### config.mk
export PLATFORM = asap7
export DESIGN_NAME = bias_buffer
export DESIGN_NICKNAME = d
export VERILOG_FILES = /design/src/rtl/bias_buffer.sv
export SDC_FILE = /design/constraint.sdc
export NUM_CORES = 1
export LEC_CHECK = 0
export BUFFER_PORTS_ARGS = -buffer_cell BUFx2_ASAP7_75t_R
export CELL_PAD_IN_SITES_DETAIL_PLACEMENT = 1
export CELL_PAD_IN_SITES_GLOBAL_PLACEMENT = 2
export CORE_ASPECT_RATIO = 1.5
export CORE_MARGIN = 1.2
export CORE_UTILIZATION = 30
export CORNER = TC
export DETAILED_ROUTE_END_ITERATION = 16
export MAX_ROUTING_LAYER = M5
export PLACE_DENSITY_LB_ADDON = 0.1
export SYNTH_ARGS = -nofsm -noshare
export SYNTH_HDL_FRONTEND = slang
export SYNTH_SLANG_ARGS = --single-unit
### constraint.sdc
# times in ps, capacitances in fF
create_clock -name clk -period 715 [get_ports clk]
set_input_delay 71.5 -clock clk [delete_from_list [all_inputs] [get_ports clk]]
set_output_delay 71.5 -clock clk [all_outputs]
set_load 1 [all_outputs]
### src/rtl/bias_buffer.sv
// bias_buffer: DEPTH x DATA_W bias word store. Words are loaded sequentially
// through a wrapping load pointer and read back as bursts on a valid/ready
// output stream. The output register is the read-data register, so read
// latency is one cycle and the output is held stable while stalled.
// Optional feature: define BIAS_BUF_ZERO_ON_RESET_EN to add a clear sequencer
// that zeroes every entry after reset before the buffer becomes available.
module bias_buffer #(
   parameter int unsigned DATA_W = 32,
   parameter int unsigned DEPTH  = 16,
   parameter int unsigned ADDR_W = 4
) (
   input  logic              clk,
   input  logic              rst,
   input  logic              load_valid_i,
   input  logic [DATA_W-1:0] load_data_i,
   output logic              load_ready_o,
   output logic              load_done_o,
   input  logic              rd_start_i,
   input  logic [ADDR_W-1:0] rd_base_i,
   input  logic [ADDR_W:0]   rd_len_i,
   output logic              rd_busy_o,
   output logic              out_valid_o,
   input  logic              out_ready_i,
   output logic [DATA_W-1:0] out_data_o,
   output logic              out_last_o
);

   localparam int unsigned LEN_W = ADDR_W + 1;

   typedef enum logic [1:0] {
      CLEAR = 2'd0,
      IDLE  = 2'd1,
      READ  = 2'd2,
      DRAIN = 2'd3
   } state_e;

`ifdef BIAS_BUF_ZERO_ON_RESET_EN
   localparam state_e RESET_STATE = CLEAR;
`else
   localparam state_e RESET_STATE = IDLE;
`endif

   state_e              state_q, state_d;
   logic [DATA_W-1:0]   mem_q [DEPTH];
   logic [ADDR_W-1:0]   load_ptr_q, load_ptr_d;
   logic [ADDR_W-1:0]   base_q, base_d;
   logic [LEN_W-1:0]    len_q, len_d;
   logic [LEN_W-1:0]    cnt_q, cnt_d;
   logic                load_done_q, load_done_d;
   logic                load_ready_q, load_ready_d;
   logic                rd_busy_q, rd_busy_d;
   logic                out_valid_q, out_valid_d;
   logic                out_last_q, out_last_d;
   logic [DATA_W-1:0]   out_data_q;

   logic                wr_en_c;
   logic [ADDR_W-1:0]   wr_addr_c;
   logic [DATA_W-1:0]   wr_data_c;
   logic                rd_en_c;
   logic [ADDR_W-1:0]   rd_addr_c;

`ifdef BIAS_BUF_ZERO_ON_RESET_EN
   logic [ADDR_W-1:0]   clr_ptr_q, clr_ptr_d;
`endif

   // Next-state, memory port control and output-register next values
   always_comb begin
      state_d     = state_q;
      load_ptr_d  = load_ptr_q;
      base_d      = base_q;
      len_d       = len_q;
      cnt_d       = cnt_q;
      load_done_d = 1'b0;
      out_valid_d = out_valid_q;
      out_last_d  = out_last_q;
      wr_en_c     = 1'b0;
      wr_addr_c   = load_ptr_q;
      wr_data_c   = load_data_i;
      rd_en_c     = 1'b0;
      rd_addr_c   = base_q + cnt_q[ADDR_W-1:0];
`ifdef BIAS_BUF_ZERO_ON_RESET_EN
      clr_ptr_d   = clr_ptr_q;
`endif

      // An accepted word empties the output register unless refilled below
      if (out_valid_q && out_ready_i) begin
         out_valid_d = 1'b0;
         out_last_d  = 1'b0;
      end

      unique case (state_q)
`ifdef BIAS_BUF_ZERO_ON_RESET_EN
         CLEAR: begin
            wr_en_c   = 1'b1;
            wr_addr_c = clr_ptr_q;
            wr_data_c = '0;
            clr_ptr_d = clr_ptr_q + ADDR_W'(1);
            if (clr_ptr_q == ADDR_W'(DEPTH - 1)) begin
               state_d = IDLE;
            end
         end
`endif
         IDLE: begin
            // Loads only land in IDLE, so they always precede the next burst's reads
            if (load_valid_i) begin
               wr_en_c     = 1'b1;
               load_ptr_d  = load_ptr_q + ADDR_W'(1);
               load_done_d = (load_ptr_q == ADDR_W'(DEPTH - 1));
            end
            if (rd_start_i && (rd_len_i != '0)) begin
               state_d = READ;
               base_d  = rd_base_i;
               len_d   = rd_len_i;
               cnt_d   = '0;
            end
         end
         READ: begin
            if (!out_valid_q || out_ready_i) begin
               rd_en_c     = 1'b1;
               out_valid_d = 1'b1;
               out_last_d  = (cnt_q == (len_q - LEN_W'(1)));
               cnt_d       = cnt_q + LEN_W'(1);
               if (out_last_d) begin
                  state_d = DRAIN;
               end
            end
         end
         DRAIN: begin
            if (out_valid_q && out_ready_i && out_last_q) begin
               state_d = IDLE;
            end
         end
         default: begin
            state_d = IDLE;
         end
      endcase

      load_ready_d = (state_d == IDLE);
      rd_busy_d    = (state_d != IDLE);
   end

   // State, pointers, burst counters and control outputs
   always_ff @(posedge clk) begin
      if (rst) begin
         state_q      <= RESET_STATE;
         load_ptr_q   <= '0;
         base_q       <= '0;
         len_q        <= '0;
         cnt_q        <= '0;
         load_done_q  <= 1'b0;
         load_ready_q <= (RESET_STATE == IDLE);
         rd_busy_q    <= (RESET_STATE != IDLE);
         out_valid_q  <= 1'b0;
         out_last_q   <= 1'b0;
      end else begin
         state_q      <= state_d;
         load_ptr_q   <= load_ptr_d;
         base_q       <= base_d;
         len_q        <= len_d;
         cnt_q        <= cnt_d;
         load_done_q  <= load_done_d;
         load_ready_q <= load_ready_d;
         rd_busy_q    <= rd_busy_d;
         out_valid_q  <= out_valid_d;
         out_last_q   <= out_last_d;
      end
   end

`ifdef BIAS_BUF_ZERO_ON_RESET_EN
   // Clear sequencer address
   always_ff @(posedge clk) begin
      if (rst) begin
         clr_ptr_q <= '0;
      end else begin
         clr_ptr_q <= clr_ptr_d;
      end
   end
`endif

   // Storage array write port (contents are not reset)
   always_ff @(posedge clk) begin
      if (wr_en_c) begin
         mem_q[wr_addr_c] <= wr_data_c;
      end
   end

   // Synchronous read port feeding the output data register
   always_ff @(posedge clk) begin
      if (rst) begin
         out_data_q <= '0;
      end else if (rd_en_c) begin
         out_data_q <= mem_q[rd_addr_c];
      end
   end

   assign load_ready_o = load_ready_q;
   assign load_done_o  = load_done_q;
   assign rd_busy_o    = rd_busy_q;
   assign out_valid_o  = out_valid_q;
   assign out_last_o   = out_last_q;
   assign out_data_o   = out_data_q;

endmodule

-- After elaboration in Yosys (flattened, before gate mapping)
Memories as Yosys holds them, arrays and structs flattened. A register that Yosys moved wholly into a read port is not among the register bits.
Cells that the tools add are included.
- bits in registers: 25
- bits in writable memories: 512
- input port bits: 46
- logic and storage cells: 57
- memories kept: 1
- add/subtract/negate cells: 4
- equality and inequality tests: 9
- muxes and demuxes: 20
- bitwise gates (word level): 2
- reduce and logical (&&, ||, !) cells: 11
- memories (memory ; words ; bits a word ; rd ports ; clocked after Yosys merged registers in ; write ports ; RTL line ; source):
    mem_q ; 16 ; 32 ; 1 ; 1 ; 1 ; 44 ; logic [DATA_W-1:0] mem_q [DEPTH];
- operators by type and width (operator ; count):
    two-way mux 1 bit ; 12
    two-way mux 5 bit ; 2
    one-hot mux 5 bit (2 select lines) ; 1
    two-way mux 2 bit ; 4
    one-hot mux 2 bit (3 select lines) ; 1
    adder 5 x 1 -> 5 bit (second input constant) ; 1
    equality test 5 bit ; 1
    nonzero test 5 bit ; 1
    subtractor 5 x 1 -> 5 bit (second input constant) ; 1
    adder 4 x 1 -> 4 bit (second input constant) ; 1
    adder 4 bit ; 1
    equality test 2 x 1 -> 1 bit (second input constant) ; 2
    equality test 2 bit (second input constant) ; 2
    equality test 4 bit (second input constant) ; 1
    != test 2 bit (second input constant) ; 2
    AND reduction 2 bit ; 2
    logical AND 1 bit ; 3
    AND reduction 3 bit ; 1
    OR reduction 3 bit ; 1
    != test 2 x 1 -> 1 bit (second input constant) ; 1
    inverter 1 bit ; 2
    nonzero test 2 bit ; 1
    logical NOT 1 bit ; 1
    logical OR 1 bit ; 1

-- Logic depth before layout (Yosys ltp)
Gate-level depths: netlist (run 1).
- depth in word-level cells: 6
- mapped depth: 11

-- Least setup slack after synthesis (run 1)
OpenSTA, ideal clock, no wires.
- kind: reg2reg
- from: reg cnt_q[0]
- to: reg out_data_q[10], in the netlist out_data_o[10] (read register of mem_q)
- library setup time: 5.4 ps
- data arrival time: 389.1 ps
- required time: 709.6 ps
- setup slack: 320.5 ps
- stages on the path, launching flop included: 12
- path buffers: 2
- clock period less this slack: 394.5 ps
- cells stage by stage: DFFHQNx1 -> BUFx6f -> NOR2x1 -> FAx1 -> INVx1 -> FAx1 -> INVx1 -> NOR2x1 -> BUFx2 -> AO33x2 -> OR4x1 -> AND3x1
- cells in the longest elaborated chain, start to end: 1
- ends and longest elaborated chain (element ; RTL line ; source):
    from (decl) ; 48 ; logic [LEN_W-1:0] cnt_q, cnt_d;
    from (signal assigned) ; 160 ; cnt_q <= cnt_d;
    adder 4 bit ; 80 ; rd_addr_c = base_q + cnt_q[ADDR_W-1:0];
    to (decl) ; 54 ; logic [DATA_W-1:0] out_data_q;
No other way between the ends.
A chain may end at the register's enable or synchronous reset.

-- Worst setup path in the final report (run 1)
- from: reg cnt_q[0]
- to: reg out_data_q[16], in the netlist out_data_o[16] (read register of mem_q)
The elaborated chain is that of the path after synthesis.

==> run_results.csv, run 1 <==
group,metric,value,unit
run_status,status,"completed",
grt,grt_max_degree,65,
floorplan,io_pins,83,
synthesis,synth_seq_cells,568,
clock_network,cts.sinks,568,
synthesis,synth.cell_area,365.7,um^2
sta,setup_violations,0,
placed_design,gp_congestion,0.5626,
worst_hold_path,hold_path_class,"primary input to register",
sta,hold_viol,0,
placed_design,dp.final_hpwl,5345,um
placed_design,place_area,369.4,um^2
worst_setup_path,required,811,ps
final_layout,n_fill_cell,6522,
grt,grt_usage,10.53,%
sta,rsz0062_at_grt,"false",
final_layout,nets,2808,
grt,grt_pass1_vias,22462,
clock_network,htree_levels,1,
final_layout,syn2layout_area_growth,5.238,%
final_layout,fin_cells,3177,
clock_network,clk_pin_slew_worst_paths,18,ps
pwr,p_leak,322.4,nW
detailed_routing,drt-pass1-iter-count,4,
final_layout,layout_common_cells,"DFFHQNx1, NOR2x1, AO21x1, NAND2x1, BUFx2",
synthesis,ys_seq_area_share,45.29,%
sta,whs,8.389,ps
worst_setup_path,path_max_fanout,27,
detailed_routing,ant_nets,0,
pwr,power_density,6370,nW/um^2
sta,period_share,81.83,%
placed_design,portBuffers,82,
floorplan,rows,157,
clock_network,cts_tree,"built",
final_layout,n_antenna_cell,0,
clock_network,root_buffer,"BUFx8",
worst_setup_path,critPathLaunch,"cnt_q[0]$_SDFFE_PP0P_",
placed_design,dp.cells,3087,
clock_network,numCtsBuffers,31,
final_layout,final_util,31.91,%
detailed_routing,finalWirelength,9677,um
floorplan,core_area,1206,um^2
detailed_routing,drt_iter0_drc,464,
final_layout,fin_area,384.9,um^2
detailed_routing,via_per_inst,7.481,
sta,relSlewSlack,14.41,%
sta,period_minus_slack,585.1,ps
worst_setup_path,crit_end,"out_data_o[16]$_SDFFE_PP0P_",
placed_design,post-place-ws,137.8,ps
detailed_routing,wl_m3,4890,um
synthesis,syn_avg_cell_area,0.1305,um^2
floorplan,dieArea,1396,um^2
synthesis,synth_top_cell_by_area,"DFFHQNx1",
detailed_routing,post_drt_wl_per_cell,3.046,um
floorplan,start_util,30.32,%
worst_setup_path,reg2reg_to,"out_data_o[16]$_SDFFE_PP0P_",
final_layout,multi_input_area,175.2,um^2
final_layout,layout_commonest_cell,"DFFHQNx1",
detailed_routing,drc,0,
grt,grt-ovfl-total,0,
worst_setup_path,worstPathArrival,681,ps
worst_setup_path,rr_startpoint,"cnt_q[0]$_SDFFE_PP0P_",
synthesis,postSynthNetCount,2851,
sta,drv_slew,0,
synthesis,synth_top_area_share,45.29,%
sta,worstMarginPinSlew,273.9,ps
floorplan,die_w,30.91,um
worst_setup_path,r2r_slack,130,ps
synthesis,synth_area_leaders,"DFFHQNx1, NOR2x1, AO21x1, NAND2x1, AO33x2",
pwr,finalPower,2.452,mW
grt,grt_pass1_wl,14000,um
worst_setup_path,endpoint_kind,"register",
synthesis,ys_warn_count,1,
worst_setup_path,critPathKind,"register to register",
detailed_routing,wl_m4,407,um
final_layout,seq_area,165.6,um^2
sta,clock.fmax,1.709,GHz
sta,fin_tns_setup,0,ps
sta,worst_slack,129.9,ps
worst_setup_path,setup.worst_path.start_class,"register",
floorplan,fp.dieH,45.16,um
run,max_cap_violations,0,
clock_network,clock_path_buffers,3,
sta,fin_skew,16.42,ps
worst_setup_path,reg2reg_depth,10,
detailed_routing,m2_length,4227,um
clock_network,clock_latency,112,ps
synthesis,netlist_instances,2803,
final_layout,layout-drive-gt1-share,16.63,%
clock_network,cts_setup_buffers,0,
synthesis,yosysUniqueCellTypes,33,
detailed_routing,route.vias.total,23768,
pwr,vdd_drop_max,0.002489,V
-- cell type report --
class	count	share of cell area [%]
Timing Repair Buffer	164	3.716
Sequential cell	568	43.03
Clock buffer	50	3.220
Tap cell	393	2.977
Inverter	118	1.356
Multi-Input combinational cell	1877	45.52
Clock inverter	7	0.1780
-- Yosys cell counts --
master,count
AND2x2,8
AND3x1,44
AND4x1,10
AND5x1,1
AO21x1,514
AO221x1,1
AO22x1,2
AO33x2,97
AOI211x1,1
AOI21x1,2
BUFx2,163
BUFx3,55
BUFx4f,7
BUFx6f,15
DFFHQNx1,568
FAx1,2
INVx1,116
INVx2,1
INVx3,1
NAND2x1,463
NOR2x1,520
NOR2x2,7
NOR3x1,1
OA211x2,70
OA21x2,35
OA22x2,2
OAI21x1,2
OR2x2,8
OR3x1,39
OR4x1,33
OR5x1,3
XNOR2x2,10
XOR2x2,2
-- report_power, final --
part,switching (mW),internal (mW)
Clock,0.346,0.363
Combinational,0.223,0.254
Sequential,0.112,1.15
-- layer usage --
| layer | vias up | share of wire, % | GRT usage (%) |
|---|---|---|---|
| M4 | 104 | 4.2 | 1.146 |
| M5 | 0 | 1.6 | 1.079 |
| M7 | - | 0 | - |
| M6 | 0 | 0 | - |
| M3 | 724 | 51 | 17.62 |
| M2 | 13681 | 44 | 19.11 |
| M1 | 9259 | - | - |
-- repair_timing --
action / 4_1_cts / 5_1_grt
endpoints found under the hold margin: 176 / 0
hold buffers: 33 / 0
resized for setup: 0 / 0
-- flip-flops by register name, summed over array words and instances (netlist names) --
| register | cells |
|---|---|
| len_q | 5 |
| load_done_o | 1 |
| load_ready_o | 1 |
| cnt_q | 5 |
| state_q | 2 |
| mem_q | 512 |
| out_valid_o | 1 |
| out_last_o | 1 |
| load_ptr_q | 4 |
| base_q | 4 |
| out_data_o | 32 |
-- worst max-delay path, stage by stage (launching register included) --
cell and delay (ps):
DFFHQNx1 95, NOR2x1 33, FAx1 29, INVx1 19, FAx1 75, INVx1 29, NOR2x1 98, BUFx3 71
AO33x2 47, OR4x1 37, AND3x1 18
-- worst min path at each step --
| stage | startpoint | cells after the start | to | slack (ps) |
|---|---|---|---|---|
| final | load_data_i[11] | 2 | mem_q[11][11]$_DFFE_PP_ | 8 |
| after global routing | rd_base_i[2] | 3 | base_q[2]$_SDFFE_PP0P_ | 2 |
| after CTS | load_data_i[11] | 2 | mem_q[8][11]$_DFFE_PP_ | 0.007 |
| after detailed placement | mem_q[12][21]$_DFFE_PP_ | 2 | mem_q[12][21]$_DFFE_PP_ | 72 |
| after global placement | mem_q[12][5]$_DFFE_PP_ | 2 | mem_q[12][5]$_DFFE_PP_ | 72 |
| after floorplan | cnt_q[3]$_SDFFE_PP0P_ | 1 | cnt_q[3]$_SDFFE_PP0P_ | 69 |
-- kinds of logic after synthesis --
group	after synthesis	synth area share [%]
adders and majority gates	2	0.1116
DFF	568	45.29
and+or+nand+nor	1137	27.53
buffers and inverters	358	6.809
AOI/OAI and AO/OA	726	19.74
xor gates and xnor gates	12	0.5262
Note: power is estimated with default switching activity, not from simulation.
==> inputs of run 2 (changes only) <==
==> constraint.sdc (replaced) <==
# times in ps, capacitances in fF
create_clock -name clk -period 490 [get_ports clk]
set_input_delay 49 -clock clk [delete_from_list [all_inputs] [get_ports clk]]
set_output_delay 49 -clock clk [all_outputs]
set_load 1 [all_outputs]
==> run 2 against run 1 <==
  * Setup slack lost 84 ps
  * Combinational power grew 48%
  * First-iteration DRC count grew 20%
  * Sequential cell count is the same
  * Clock power grew 68%
  * Via count grew 1.1%
  * Total power grew 53%
==> run_results.csv, run 2 (synthesis results as in run 1) <==
group,metric,value,unit
detailed_routing,wl_m4,352,um
sta,hold_viol,0,
worst_setup_path,worstPathArrival,530,ps
grt,grt_pass1_wl,14390,um
placed_design,post-place-ws,17.71,ps
pwr,p_leak,337.5,nW
worst_setup_path,setup.worst_path.start_class,"register",
placed_design,gp_congestion,0.5911,
final_layout,regMostFlops,"mem_q",
sta,fin_tns_setup,0,ps
detailed_routing,drc,0,
detailed_routing,ant_nets,0,
sta,period_share,90.63,%
floorplan,die_w,30.91,um
clock_network,clock_latency,95,ps
detailed_routing,via_per_inst,7.431,
clock_network,htree_levels,2,
placed_design,place_area,373.1,um^2
sta,worst_slack,45.91,ps
grt,grt_usage,10.87,%
final_layout,multi_input_area,175.2,um^2
worst_setup_path,crit_family,"buffers and inverters",
sta,rsz0062_at_grt,"false",
pwr,power_density,9520,nW/um^2
clock_network,clk_pin_slew_worst_paths,17,ps
clock_network,cts.sinks,568,
grt,grt-ovfl-total,0,
detailed_routing,m2_length,4285,um
sta,period_minus_slack,444.1,ps
grt,grt_pass1_vias,22907,
final_layout,n_fill_cell,6542,
clock_network,clock_path_buffers,3,
final_layout,layout-drive-gt1-share,18.33,%
worst_setup_path,critPathSlowestCell,"DFFHQNx1",
run_status,status,"completed",
final_layout,layout_commonest_cell,"DFFHQNx1",
sta,drv_slew,0,
final_layout,layout_common_cells,"DFFHQNx1, NOR2x1, AO21x1, NAND2x1, BUFx2",
detailed_routing,finalWirelength,9974,um
floorplan,rows,157,
worst_hold_path,hold_path_class,"primary input to register",
placed_design,dp.final_hpwl,6051,um
detailed_routing,drt_iter0_drc,555,
worst_setup_path,path_max_fanout,20,
pwr,vdd_drop_max,0.003053,V
sta,clock.fmax,2.252,GHz
worst_setup_path,critPathKind,"register to register",
detailed_routing,drt-pass1-iter-count,4,
detailed_routing,route.vias.total,24039,
sta,fin_skew,9.972,ps
worst_setup_path,required,576,ps
worst_setup_path,max_stage_delay,74,ps
worst_setup_path,path_buf_inv,4,
sta,worstMarginPinSlew,179.6,ps
final_layout,nets,2865,
final_layout,fin_cells,3235,
floorplan,start_util,30.32,%
clock_network,numCtsBuffers,34,
sta,relSlewSlack,43.87,%
worst_setup_path,crit_path_cell_trace,"INVx1, FAx1, INVx1, FAx1, BUFx3, AND2x2, BUFx6f, AO33x2, OR4x1, AND3x1",
worst_setup_path,endpoint_kind,"register",
detailed_routing,wl_m3,5178,um
floorplan,fp.dieH,45.16,um
final_layout,fin_area,393.2,um^2
clock_network,cts_resized,0,
floorplan,dieArea,1396,um^2
placed_design,portBuffers,82,
clock_network,root_buffer,"BUFx8",
clock_network,cts_tree,"built",
run,max_cap_violations,0,
grt,grt_max_degree,68,
detailed_routing,post_drt_wl_per_cell,3.083,um
floorplan,io_pins,83,
final_layout,n_antenna_cell,0,
final_layout,syn2layout_area_growth,7.515,%
final_layout,seq_area,165.6,um^2
floorplan,core_area,1206,um^2
sta,setup_violations,0,
placed_design,dp.cells,3119,
final_layout,largest_reg_flops,512,
pwr,finalPower,3.744,mW
run 2: worst paths after layout:
check,from,to,slack [ps],depth (start not counted)
max reg2reg,cnt_q[1]$_SDFFE_PP0P_,out_data_o[22]$_SDFFE_PP0P_,46,10
min reg2reg,mem_q[14][26]$_DFFE_PP_,mem_q[14][26]$_DFFE_PP_,72,2
min,load_data_i[2],mem_q[5][2]$_DFFE_PP_,7,2
max,cnt_q[1]$_SDFFE_PP0P_,out_data_o[22]$_SDFFE_PP0P_,46,10
run 2: final cells by class:
cell class / count / share of cell area [%]
multi-input cells: 1877 / 44.56
flip-flops and latches: 568 / 42.12
repair buffers: 218 / 4.983
clock buffers: 57 / 3.923
well taps: 393 / 2.914
inverters: 118 / 1.327
clock inverters: 4 / 0.1743
run 2: stage by stage:
step,hold WS (ps),utilization (%)
6_report,6.925,32.60
5_1_grt,0.9673,32.60
4_1_cts,0.2362,32.58
3_5_place_dp,71.56,30.93
3_3_place_gp,71.75,30.93
2_1_floorplan,57.20,-
run 2: layer usage:
layer  share of wire [%]  vias up  GRT usage (%)
M1                     -     9374              -
M2                    43    13903          19.25
M5                   1.6        0          1.158
M6                     0        0              -
M3                    52      657          18.62
M4                   3.5      105          1.056
M7                     0        -              -
run 2: power by group:
group	leakage [nW]	switching [mW]	total, mW	internal (mW)
clock network	24.6	0.520	1.19	0.667
logic	186	0.330	0.707	0.377
registers	127	0.164	1.85	1.68
total	337	1.01	3.74	2.73
run 2: timing repair:
item | 4_1_cts | 5_1_grt
setup buffers | 0 | 1
endpoints found under the setup margin | 0 | 22
endpoints found under the hold margin | 476 | 1
hold buffers | 53 | 1
==> inputs of run 3 (changes only) <==
--- a/config.mk
+++ b/config.mk
@@ -5,6 +5,7 @@
 export SDC_FILE = /design/constraint.sdc
 export NUM_CORES = 1
 export LEC_CHECK = 0
+export ABC_AREA = 1
 export BUFFER_PORTS_ARGS = -buffer_cell BUFx2_ASAP7_75t_R
 export CELL_PAD_IN_SITES_DETAIL_PLACEMENT = 1
 export CELL_PAD_IN_SITES_GLOBAL_PLACEMENT = 2
==> run 3 against run 2 <==
  * Register-to-register slack better by 6 ps
  * Clock skew fell by 0.59 ps
  * Synthesized cell count grew 15%
  * Combinational power is 16% higher
  * Sequential cell count is the same
  * Utilization shrank 0.51 points
  * Setup slack gained 6.4 ps
  * Sequential share of layout area fell by 3.7 points
  * Largest power group unchanged
  * Highest routed layer unchanged
==> run_results.csv, run 3 <==
group,metric,value,unit
run_status,status,"completed",
placed_design,place_area,410.4,um^2
synthesis,yosysUniqueCellTypes,30,
detailed_routing,finalWirelength,10570,um
placed_design,dp.final_hpwl,6589,um
detailed_routing,drt-pass1-iter-count,3,
placed_design,gp_congestion,0.5721,
final_layout,layout_common_cells,"NOR2x1, DFFHQNx1, AO21x1, INVx1, AOI21x1",
worst_setup_path,reg2reg_depth,10,
run,max_cap_violations,0,
worst_setup_path,required,557,ps
synthesis,synth_top_area_share,40.74,%
final_layout,n_antenna_cell,0,
detailed_routing,drc,0,
final_layout,layout-drive-gt1-share,8.583,%
placed_design,post-place-ws,74.91,ps
floorplan,fp.dieH,47.49,um
synthesis,async_flop_share,0,%
detailed_routing,wl_m3,5477,um
synthesis,synth.cell_area,406.6,um^2
final_layout,syn2layout_area_growth,5.989,%
final_layout,fin_cells,3620,
synthesis,synth_area_leaders,"DFFHQNx1, NOR2x1, AO21x1, AOI21x1, OAI21x1",
synthesis,synth_top_cell_by_area,"DFFHQNx1",
grt,grt-ovfl-total,0,
sta,relSlewSlack,8.877,%
sta,hold_viol,0,
worst_setup_path,path_max_fanout,70,
sta,period_minus_slack,437.7,ps
synthesis,synth_commonest_cells,"NOR2x1, DFFHQNx1, AO21x1, INVx1, AOI21x1",
clock_network,cts_tree,"built",
floorplan,io_pins,83,
clock_network,htree_levels,2,
detailed_routing,ant_nets,0,
synthesis,ys_seq_area_share,40.74,%
clock_network,cts.sinks,568,
pwr,vdd_drop_max,0.003538,V
grt,grt_usage,10.70,%
sta,fin_tns_setup,0,ps
detailed_routing,drt_iter0_drc,475,
worst_hold_path,hold_path_class,"primary input to register",
detailed_routing,via_per_inst,7.059,
final_layout,regMostFlops,"mem_q",
pwr,p_switching,1.102,mW
final_layout,final_util,32.08,%
worst_setup_path,critPathKind,"register to register",
clock_network,clk_pin_slew_worst_paths,17,ps
synthesis,synth.most_common_cell,"NOR2x1",
final_layout,nets,3228,
grt,grt_pass1_wl,15520,um
pwr,power.share.clock,35.1,%
clock_network,clock_path_buffers,3,
final_layout,fin_area,430.9,um^2
pwr,intPower,2.869,mW
detailed_routing,post_drt_wl_per_cell,2.921,um
worst_setup_path,setup.worst_path.start_class,"register",
placed_design,portBuffers,82,
pwr,p_leak,375.7,nW
floorplan,dieArea,1541,um^2
grt,grt_max_degree,71,
synthesis,postSynthNetCount,3278,
sta,whs,12.41,ps
clock_network,numCtsBuffers,34,
final_layout,largest_reg_flops,512,
synthesis,ys.flop_type,"DFFHQNx1",
sta,setup_violations,0,
synthesis,netlist_instances,3230,
worst_setup_path,endpoint_kind,"register",
grt,grt_pass1_vias,24925,
detailed_routing,m2_length,4483,um
pwr,p_sw_share,27.75,%
floorplan,core_area,1343,um^2
floorplan,start_util,30.27,%
synthesis,ys_warn_count,1,
synthesis,synth_seq_cells,568,
sta,rsz0062_at_grt,"false",
worst_setup_path,worstPathArrival,505,ps
sta,drv_slew,0,
placed_design,dp.cells,3547,
synthesis,syn_avg_cell_area,0.1259,um^2
pwr,seq_power_share,44.2,%
worst_hold_path,hold_depth,2,
clock_network,clock_latency,85,ps
final_layout,layout_commonest_cell,"NOR2x1",
sta,worst_slack,52.28,ps
floorplan,die_w,32.46,um
floorplan,rows,166,
clock_network,root_buffer,"BUFx16f",
sta,period_share,89.33,%
pwr,finalPower,3.972,mW
sta,clock.fmax,2.285,GHz
detailed_routing,route.vias.total,25554,
sta,fin_skew,9.381,ps
pwr,comb_power_share,20.7,%
sta,worstMarginPinSlew,291.6,ps
pwr,power_density,9217,nW/um^2
detailed_routing,wl_m4,360,um
-- run 3: cell types whose count changed after synthesis, moves of 32 or more --
cell,previous run,this run
AO21x1,514,549
AO33x2,97,0
AOI211x1,1,64
AOI21x1,2,365
BUFx2,163,124
INVx1,116,386
NAND2x1,463,177
NOR2x1,520,592
OA211x2,70,0
OAI21x1,2,195
OR3x1,39,2
OR4x1,33,1
-- run 3: cells by family (layout without fill, tap and decap cells) --
kind of cell	count (synthesis)	count (layout)	share of synthesized area [%]
adders and majority gates	2	2	0.1004
AOI/OAI and AO/OA	1188	1188	31.01
buffers and inverters	653	627	10.28
DFF	568	568	40.74
and+or+nand+nor	808	808	17.44
xor gates and xnor gates	11	11	0.4339
-- run 3: power groups by stage --
stage	logic [mW]	clock network [mW]	registers (mW)
finish	0.822	1.39	1.76
CTS	0.834	1.42	1.76
global route	0.879	1.46	1.76
global placement	0.825	0	1.80
detailed placement	0.829	0	1.80
floorplan	0.734	0	1.79
-- run 3: cell type report --
cell class / count / area, um^2
Tap cell: 416 / 12.13
Sequential cell: 568 / 165.6
Multi-Input combinational cell: 2009 / 199.1
Clock inverter: 5 / 0.3645
Timing Repair Buffer: 179 / 17.36
Inverter: 388 / 17.12
Clock buffer: 55 / 19.19
Fill cell: 7294 / 912.3
-- run 3: what timing repair did --
item,CTS,global route
hold buffers,13,0
gates resized for setup,0,0
setup buffers,0,0
endpoints found under the hold margin,23,0
-- run 3: critical path, stage by stage, from the launching register on --
cell and delay [ps]:
DFFHQNx1 68, INVx1 33, FAx1 47, BUFx3 31, BUFx10 33, AOI21x1 36
NAND2x1 22, NAND2x1 14, AOI21x1 15, AOI21x1 15, AOI21x1 14
-- run 3: routing by layer --
| layer | share of wire, % | up-vias | GRT usage, % |
|---|---|---|---|
| M5 | 2.4 | 0 | 1.503 |
| M4 | 3.4 | 86 | 1.022 |
| M7 | 0 | - | - |
| M1 | - | 10246 | - |
| M3 | 52 | 577 | 18.12 |
| M6 | 0 | 0 | - |
| M2 | 42 | 14645 | 18.88 |
-- run 3: path summary, 6_finish.rpt --
check	start	end	slack (ps)
max	cnt_q[1]$_SDFFE_PP0P_	out_data_o[8]$_SDFFE_PP0P_	52
min	load_data_i[0]	mem_q[15][0]$_DFFE_PP_	12
max reg2reg	cnt_q[1]$_SDFFE_PP0P_	out_data_o[8]$_SDFFE_PP0P_	52
min reg2reg	out_data_o[9]$_SDFFE_PP0P_	out_data_o[9]$_SDFFE_PP0P_	67
